`config.mk`:
```
export PLATFORM = asap7
export DESIGN_NAME = ldpc_dvb_dec_srl_fifo_reader
export DESIGN_NICKNAME = d
export VERILOG_FILES = /design/src/rtl/ldpc_dvb_dec_fifo_pkg.sv /design/src/rtl/ldpc_dvb_dec_skid_buf2.sv /design/src/rtl/ldpc_dvb_dec_srl_fifo_reader.sv
export SDC_FILE = /design/constraint.sdc
export NUM_CORES = 1
export LEC_CHECK = 0
export BUFFER_PORTS_ARGS = -buffer_cell BUFx2_ASAP7_75t_R
export CAP_MARGIN = 20
export CORE_ASPECT_RATIO = 0.5
export CORE_MARGIN = 0.75
export CORE_UTILIZATION = 30
export CORNER = BC
export DETAILED_ROUTE_END_ITERATION = 16
export HOLD_SLACK_MARGIN = 8.0
export PLACE_DENSITY = 0.5
export RECOVER_POWER = 50
export SYNTH_ARGS = -nofsm -noshare
export SYNTH_HDL_FRONTEND = slang
export SYNTH_SLANG_ARGS = --single-unit
```
`constraint.sdc`:
```
# times in ps, capacitances in fF
create_clock -name iclk -period 440 [get_ports iclk]
set_input_delay 0 -clock iclk [delete_from_list [all_inputs] [get_ports iclk]]
set_output_delay 0 -clock iclk [all_outputs]
set_load 10 [all_outputs]
```
`src/rtl/ldpc_dvb_dec_fifo_pkg.sv`:
```
// Shared types for the SRL FIFO read-side controller and its 2-entry skid buffer.
package ldpc_dvb_dec_fifo_pkg;

    localparam int cBUF_DEPTH = 2;

    typedef logic [1:0] buf_cnt_t;

    typedef struct packed {
        logic sop;
        logic eop;
    } frame_tag_t;

endpackage

```
`src/rtl/ldpc_dvb_dec_skid_buf2.sv`:
```
// Two-entry register FIFO used to absorb the one-cycle read latency of the SRL FIFO.
module ldpc_dvb_dec_skid_buf2
    import ldpc_dvb_dec_fifo_pkg::*;
#(
    parameter int pDAT_W = 8
) (
    input  logic              iclk,
    input  logic              ireset,
    input  logic              iclkena,
    input  logic              iclear,
    input  logic              push,
    input  logic [pDAT_W-1:0] wdat,
    input  logic              pop,
    output logic [pDAT_W-1:0] rdat,
    output buf_cnt_t          cnt
);

    logic [pDAT_W-1:0] mem [cBUF_DEPTH];
    logic              wr_ptr;
    logic              rd_ptr;
    logic              do_pop;

    // An empty buffer never advances its head, whatever the caller asks.
    assign do_pop = pop && (cnt != '0);
    assign rdat   = mem[rd_ptr];

    always_ff @(posedge iclk or posedge ireset) begin
        if (ireset) begin
            mem[0] <= '0;
            mem[1] <= '0;
            wr_ptr <= 1'b0;
            rd_ptr <= 1'b0;
            cnt    <= '0;
        end else if (iclkena) begin
            if (iclear) begin
                wr_ptr <= 1'b0;
                rd_ptr <= 1'b0;
                cnt    <= '0;
            end else begin
                if (push) begin
                    mem[wr_ptr] <= wdat;
                    wr_ptr      <= ~wr_ptr;
                end
                if (do_pop) begin
                    rd_ptr <= ~rd_ptr;
                end
                case ({push, do_pop})
                    2'b10:   cnt <= cnt + buf_cnt_t'(1);
                    2'b01:   cnt <= cnt - buf_cnt_t'(1);
                    default: cnt <= cnt;
                endcase
            end
        end
    end

endmodule

```
`src/rtl/ldpc_dvb_dec_srl_fifo_reader.sv`:
```
// Drains a 1-cycle-latency SRL FIFO into a valid/ready stream with sop/eop framing.
module ldpc_dvb_dec_srl_fifo_reader
    import ldpc_dvb_dec_fifo_pkg::*;
#(
    parameter int pDAT_W = 8,
    parameter int pLEN_W = 16
) (
    input  logic              iclk,
    input  logic              ireset,
    input  logic              iclkena,
    input  logic              iclear,
    input  logic [pLEN_W-1:0] iframe_len,
    input  logic              ifempty,
    output logic              ofread,
    input  logic              ifrval,
    input  logic [pDAT_W-1:0] ifrdat,
    output logic              oval,
    output logic [pDAT_W-1:0] odat,
    output logic              osop,
    output logic              oeop,
    input  logic              iready,
    output logic              obusy
);

    localparam logic [pLEN_W-1:0] cONE = 1;

    buf_cnt_t          buf_cnt;
    logic              inflight;
    logic [pLEN_W-1:0] wcnt;
    logic [pLEN_W-1:0] len_r;
    logic [pLEN_W-1:0] len_cur;
    logic [2:0]        occ;
    logic [2:0]        occ_after;
    logic              pop;
    frame_tag_t        tag;
    logic [pDAT_W-1:0] head_dat;

    assign pop       = oval & iready & iclkena;
    assign occ       = {1'b0, buf_cnt} + {2'b00, inflight};
    assign occ_after = occ - {2'b00, pop};

    // Credit rule: only read when the word will still have a slot when it lands.
    assign ofread = iclkena & ~iclear & ~ifempty & (occ_after < 3'd2);

    // The first word of a frame has to see the new length before len_r captures it.
    assign len_cur = (wcnt == '0) ? iframe_len : len_r;
    assign tag.sop = (wcnt == '0);
    assign tag.eop = (wcnt == (len_cur - cONE));

    assign oval  = (buf_cnt != '0);
    assign odat  = head_dat;
    assign osop  = oval & tag.sop;
    assign oeop  = oval & tag.eop;
    assign obusy = (occ != 3'd0);

    ldpc_dvb_dec_skid_buf2 #(
        .pDAT_W (pDAT_W)
    ) u_buf (
        .iclk    (iclk),
        .ireset  (ireset),
        .iclkena (iclkena),
        .iclear  (iclear),
        .push    (ifrval),
        .wdat    (ifrdat),
        .pop     (pop),
        .rdat    (head_dat),
        .cnt     (buf_cnt)
    );

    always_ff @(posedge iclk or posedge ireset) begin
        if (ireset) begin
            inflight <= 1'b0;
            wcnt     <= '0;
            len_r    <= '0;
        end else if (iclkena) begin
            if (iclear) begin
                inflight <= 1'b0;
                wcnt     <= '0;
            end else begin
                inflight <= ofread;
                if (wcnt == '0) begin
                    len_r <= iframe_len;
                end
                if (pop) begin
                    wcnt <= tag.eop ? '0 : (wcnt + cONE);
                end
            end
        end
    end

    overflow_chk : assert property (@(posedge iclk) disable iff (ireset)
        !(iclkena && !iclear && ifrval && (buf_cnt == buf_cnt_t'(cBUF_DEPTH)) && !pop))
        else $error("skid buffer push while full");

endmodule

```
==> results.py, run 1 <==
metrics = {
    "route": {
        "routed_wl_um": 1390,
        "first_pass_iters": 3,
        "avgRoutedWirePerCell_um": 1.90,
        "via_count": 4927,
        "drc_errors": 0,
        "via_per_inst": 6.74,
        "drt.antenna.violating_nets": 0,
        "drt_iter0_markers": 109,
    },
    "global_route": {
        "grt_max_degree": 33,
        "first_global_vias": 4581,
        "overflow": 0,
        "grt_first_pass_wirelength_um": 2250,
        "grtUsageTotal_pct": 7.04,
    },
    "clocking": {
        "post_cts_resized": 0,
        "clkSinkCount": 53,
        "htreeDepth": 2,
        "postCtsSetupBuffers": 0,
        "cts-root-buf": "BUFx4",
        "clk_pin_slew_ps": 24,
        "cts_tree": "done",
        "cts_buffers": 5,
        "clockBufferDepth": 2,
        "clk_latency_ps": 47,
    },
    "worst_setup_path": {
        "crit_path_max_fanout": 27,
        "criticalPathCategory": "register to output port",
        "endpoint_kind": "output port",
        "start_kind": "register",
        "arrival_ps": 407,
        "cp.required_ps": 440,
    },
    "yosys": {
        "synth_warnings": 1,
        "synth_area_um2": 59.1,
        "ys.flop_type": "DFFASRHQNx1",
        "ys_seq_elements": 53,
        "avgSynthCellArea_um2": 0.127,
        "yosysTopAreaCellShare_pct": 34.0,
        "synth_top_cell_by_area": "DFFASRHQNx1",
        "synth_area_leaders": "DFFASRHQNx1 34%, OA21x2 7.8%, NAND2x1 7.1%",
        "synth.distinct_cells": 35,
        "async_flop_share_pct": 100,
        "netlist_instances": 464,
        "yosysSeqAreaShare_pct": 34.0,
    },
    "place": {
        "placed_cells": 616,
        "portBuffers": 43,
        "routabilityCongestion": 0.531,
        "pre_cts_ws_ps": 45.0,
        "dp_hpwl_um": 994,
    },
    "floorplan": {
        "core-area_um2": 193,
        "dieArea_um2": 244,
        "die_w_um": 21.3,
        "die_y_um": 11.4,
        "rows": 36,
        "io_pins": 44,
        "initial_utilization_pct": 30.7,
    },
    "layout": {
        "n_antenna_cell": 0,
        "syn_to_final_growth_pct": 25.1,
        "final_nets": 689,
        "n_fill_cell": 1002,
        "final_layout_size_suffix_gt1_share_pct": 42.3,
        "final_cells": 731,
    },
    "sta": {
        "fmax_mhz": 2460,
        "skew_ps": 3.75,
        "fin_crit_sh_pct": 92.5,
        "drv_slew": 0,
        "fin_ws_ps": 33.1,
        "fin_crit_ps": 407,
        "setup_viol": 0,
        "finalSetupTns_ps": 0,
        "relSlewSlack_pct": 36.2,
        "worst_pin_slew_ps": 204,
        "rsz0062_at_grt": "false",
        "hold_viol_final": 0,
    },
    "power_and_ir_drop": {
        "p_int_mw": 0.381,
        "ir_worst_vdd_mv": 1.80,
        "swShare_pct": 38.6,
        "total_power_mw": 0.621,
        "comb_power_share_pct": 46.9,
        "pwr-share-seq_pct": 33.7,
        "power.switching_mw": 0.240,
        "power_frac_clock_pct": 19.4,
        "power_leakage_nw": 42.2,
        "powerDensity_nw_per_um2": 8400,
    },
    "worst_hold_path": {
        "worstHoldPathType": "input pin to register",
    },
    "outcome": {
        "status": "completed",
    },
    "job": {
        "drv_cap": 0,
    },
}
==> cell usage in the layout, fill, tap and decap left out <==
cell type	instances
BUFx4	5
AND3x1	38
AO32x1	4
AO21x1	45
AO22x1	2
BUFx8	1
XNOR2x2	19
INVx5	1
BUFx2	151
XOR2x2	2
INVx1	51
DFFASRHQNx1	53
OR4x1	10
AND4x1	11
AND2x2	18
OR2x2	9
AO21x2	3
NAND3x1	2
AOI21x1	11
AND5x1	2
OR3x1	15
AO31x2	2
NAND2x1	48
TIEHIx1	53
BUFx3	7
AOI22x1	2
AND3x2	1
OR5x1	6
NOR3x1	2
AND2x4	2
OA211x2	10
OA21x2	45
XNOR2x1	2
AO211x2	2
OAI21x1	7
BUFx12	1
NOR2x1	16
==> repair_timing <==
| item | 4_1_cts | 5_1_grt |
|---|---|---|
| hold buffers | 107 | 0 |
| endpoints found under the hold margin | 71 | 0 |
| endpoints found under the setup margin | 0 | 0 |
==> cell type report <==
| cell class | instances | area [um2] | share of cell area (%) |
|---|---|---|---|
| clock buffer | 7 | 0.919 | 1.24 |
| clock inverter | 1 | 0.102 | 0.138 |
| inverter | 51 | 2.23 | 3.02 |
| multi-input combinational | 336 | 34.5 | 46.7 |
| sequential | 53 | 20.1 | 27.2 |
| tap | 72 | 2.10 | 2.84 |
| tie | 53 | 2.32 | 3.14 |
| timing repair buffer | 158 | 11.6 | 15.7 |
==> power by group through the flow <==
stage,clock network (mW),registers [mW],logic [mW]
finish,0.120,0.209,0.291
global route,0.130,0.212,0.304
CTS,0.123,0.209,0.291
detailed placement,0,0.213,0.255
global placement,0,0.213,0.256
floorplan,0,0.208,0.228
==> registers in the layout, summed over array words and instances (netlist names) <==
signal / cells
u_buf.rd_ptr: 1
inflight: 1
u_buf.mem: 16
u_buf.wr_ptr: 1
len_r: 16
wcnt: 16
u_buf.cnt: 2
==> cell families (layout without fill, tap and decap cells) <==
family,after synthesis,count (layout),synth area share (%)
compound gates,133,133,23.8
xor+xnor,23,23,6.29
buf+inv,74,217,7.53
flops,53,53,34.0
other cells,1,53,0.0741
simple gates,180,180,28.3
==> critical path, cell delays in order, from the launching register on <==
cell         delay, ps
DFFASRHQNx1         59
AND4x1              31
AND2x4              30
NAND2x1             33
AO21x1              39
NAND2x1             24
XNOR2x2             29
OR3x1               22
NOR2x1               8
AND4x1              19
AND5x1              29
BUFx2               28
==> path summary, 6_finish.rpt <==
| kind | startpoint | endpoint | slack (ps) | cells past startpoint |
|---|---|---|---|---|
| worst max-delay path | wcnt[6] | oeop | 33 | 11 |
| worst min-delay path | iframe_len[4] | len_r[4] | 12 | 5 |
| worst max register to register | wcnt[11] | wcnt[5] | 39 | 10 |
| worst min register to register | u_buf.mem[1] | u_buf.mem[1] | 49 | 2 |
| max in group asynchronous | ireset | len_r[8] | 324 | 4 |
| min in group asynchronous | ireset | u_buf.mem[5] | 16 | 3 |
==> synthesized netlist by cell type (2+ instances only) <==
| cell type | number |
|---|---|
| AO21x2 | 3 |
| OAI21x1 | 7 |
| BUFx3 | 4 |
| AND4x1 | 11 |
| AO21x1 | 45 |
| AO22x1 | 2 |
| AND2x4 | 2 |
| AO211x2 | 2 |
| AO31x2 | 2 |
| BUFx2 | 12 |
| DFFASRHQNx1 | 53 |
| NAND3x1 | 2 |
| AOI21x1 | 11 |
| BUFx6f | 6 |
| NAND2x1 | 48 |
| OA211x2 | 10 |
| OR2x2 | 9 |
| XNOR2x1 | 2 |
| OR3x1 | 15 |
| OR4x1 | 10 |
| AOI22x1 | 2 |
| NOR3x1 | 2 |
| OR5x1 | 6 |
| XNOR2x2 | 19 |
| INVx1 | 51 |
| AND2x2 | 18 |
| OA21x2 | 45 |
| AND5x1 | 2 |
| AO32x1 | 4 |
| NOR2x1 | 16 |
| XOR2x2 | 2 |
| AND3x1 | 38 |
==> metrics by stage <==
step | instance area, um2 | hold slack, ps | util (%)
finish | 73.9 | 11.7 | 38.3
global route | 73.9 | 11.2 | 38.3
CTS | 73.9 | 10.3 | 38.4
detailed placement | 65.1 | 16.3 | 33.8
global placement | 65.1 | 16.8 | 33.8
floorplan | 61.3 | 2.92 | -
==> layer usage <==
metal  up-vias  GRT usage, %  routed length (um)
M6           0             0                   0
M3         213          13.6                 666
M1        1930             -                   -
M7           -             0                   0
M5           0          1.09                  23
M2        2746          17.7                 616
M4          38          1.91                  85
(Power assumes the default switching activity.)
==> run 2, diff against run 1 <==
Settings changed: CORE_UTILIZATION 30 to 38, PLACE_DENSITY 0.5 to 0.59.
==> run 2 against run 1 <==
Against the previous run: first-iteration DRC count shrank 27%; final cell count shrank 0.96%; combinational power is essentially flat; total power shrank 2.3%; cell area grew 0.12%; fmax is essentially flat; critical path depth shrank 1; register-to-register slack lost 6 ps; non-clock buffer count grew 1; sequential cell count is the same; critical path type is now register to register; highest routed layer unchanged.
==> results.py, run 2 (synthesized netlist as in run 1, its figures left out) <==
metrics = {
    "route": {
        "drt_iter0_markers": 80,
        "routed_wl_um": 1310,
        "via_count": 4929,
        "dr_wl_m4_um": 89,
        "drt.antenna.violating_nets": 0,
        "drc_errors": 0,
        "first_pass_iters": 3,
        "route.m3.wl_um": 637,
        "wl_m2_um": 556,
        "avgRoutedWirePerCell_um": 1.81,
        "via_per_inst": 6.81,
    },
    "layout": {
        "final_layout_size_suffix_gt1_share_pct": 42.4,
        "multi_input_area_um2": 34.5,
        "n_antenna_cell": 0,
        "final_common_cell": "BUFx2",
        "syn_to_final_growth_pct": 25.2,
        "final_cell_mix": "153 x BUFx2, 53 x DFFASRHQNx1, 53 x TIEHIx1",
        "final_nets": 690,
        "regArea_um2": 20.1,
        "largestRegisters": "len_r (16), u_buf.mem (16), wcnt (16)",
        "finalInstanceArea_um2": 73.9,
        "n_fill_cell": 827,
    },
    "global_route": {
        "grt_first_pass_wirelength_um": 2110,
        "grt_max_degree": 33,
        "overflow": 0,
        "first_global_vias": 4599,
        "grtUsageTotal_pct": 8.16,
    },
    "sta": {
        "skew_ps": 4.02,
        "fin_crit_ps": 407,
        "worst_pin_slew_ps": 156,
        "hold_viol_final": 0,
        "relSlewSlack_pct": 51.2,
        "fmax_mhz": 2460,
        "finalSetupTns_ps": 0,
        "fin_crit_sh_pct": 92.5,
        "rsz0062_at_grt": "false",
        "setup_viol": 0,
        "drv_slew": 0,
    },
    "clocking": {
        "clk_latency_ps": 47,
        "clk_pin_slew_ps": 26,
        "postCtsSetupBuffers": 0,
        "cts_hold_buffers": 108,
        "clockBufferDepth": 2,
        "htreeDepth": 2,
        "cts_tree": "done",
        "clkSinkCount": 53,
        "post_cts_resized": 0,
        "cts-root-buf": "BUFx4",
        "cts_buffers": 5,
    },
    "worst_setup_path": {
        "start_kind": "register",
        "crit_start": "wcnt[11]",
        "criticalPathCategory": "register to register",
        "slowest_delay_ps": 58,
        "cp_slowest_cell": "DFFASRHQNx1",
        "timing.rr.end": "wcnt[5]",
        "endpoint_kind": "register",
        "regToRegSetupSlack_ps": 33,
        "arrival_ps": 451,
        "reg2reg_from": "wcnt[11]",
        "cp_cell_sequence": "AND4x1 -> NAND2x1 -> OR5x1 -> AOI22x1 -> AND4x1 -> XOR2x2 -> OR5x1 -> OR4x1 -> OA211x2 -> AO21x2",
        "cp.required_ps": 484,
        "worst-r2r-cell-count": 10,
        "crit_path_max_fanout": 14,
        "crit_end": "wcnt[5]",
    },
    "worst_hold_path": {
        "worstHoldPathType": "input pin to register",
    },
    "place": {
        "placed_area_um2": 64.7,
        "dp_hpwl_um": 923,
        "portBuffers": 43,
        "routabilityCongestion": 0.559,
    },
    "floorplan": {
        "core-area_um2": 152,
        "die_w_um": 19.1,
        "rows": 32,
        "initial_utilization_pct": 38.8,
        "die_y_um": 10.3,
        "dieArea_um2": 197,
        "io_pins": 44,
    },
    "job": {
        "drv_cap": 0,
    },
    "outcome": {
        "status": "completed",
    },
    "power_and_ir_drop": {
        "power_leakage_nw": 42.0,
        "ir_worst_vdd_mv": 1.99,
        "powerDensity_nw_per_um2": 8200,
    },
}
==> run 2: worst min-delay path by stage <==
stage / start / end / cells after the start
6_report: iframe_len[0] / len_r[0] / 5
5_1_grt: iframe_len[0] / len_r[0] / 5
4_1_cts: iframe_len[0] / len_r[0] / 5
3_5_place_dp: iframe_len[14] / len_r[14] / 2
3_3_place_gp: iframe_len[15] / len_r[15] / 2
2_1_floorplan: iframe_len[5] / len_r[5] / 1
==> run 2: area by class of cell <==
cell class | instances | share of cell area, %
clock buffer | 5 | 0.690
clock inverter | 3 | 1.04
inverter | 51 | 3.02
multi-input combinational | 336 | 46.6
sequential | 53 | 27.2
tap | 64 | 2.52
tie | 53 | 3.13
timing repair buffer | 159 | 15.8
==> run 2: report_power, final <==
group,total [mW],switching (mW),internal (mW)
Sequential,0.209,0.0293,0.180
Clock,0.108,0.0730,0.0350
Combinational,0.289,0.144,0.145
==> run 2: metrics by stage <==
stage	util, %	setup WS, ps	instances	power [mW]	hold WS (ps)
floorplan	-	92.8	516	0.436	2.92
global placement	42.6	44.4	607	0.467	17.1
detailed placement	42.6	40.6	607	0.467	17.0
CTS	48.6	35.3	723	0.607	8.27
global route	48.6	19.8	724	0.628	8.84
finish	48.6	33.1	724	0.606	8.75
==> run 2: critical path, delay by kind of cell, from the launching register on <==
family / cells / cell delay (ps)
AO/OA/AOI/OAI: 3 / 96
AND/OR/NAND/NOR: 6 / 222
flip-flops: 1 / 58
XOR/XNOR: 1 / 21
==> run 2: metal layers <==
layer | global-route usage, % | vias to the layer above | part of all wire, %
M1 | - | 1933 | -
M2 | 19.5 | 2739 | 43
M3 | 16.7 | 228 | 49
M4 | 1.85 | 29 | 6.8
M5 | 1.47 | 0 | 1.8
M6 | 0 | 0 | 0
M7 | 0 | - | 0
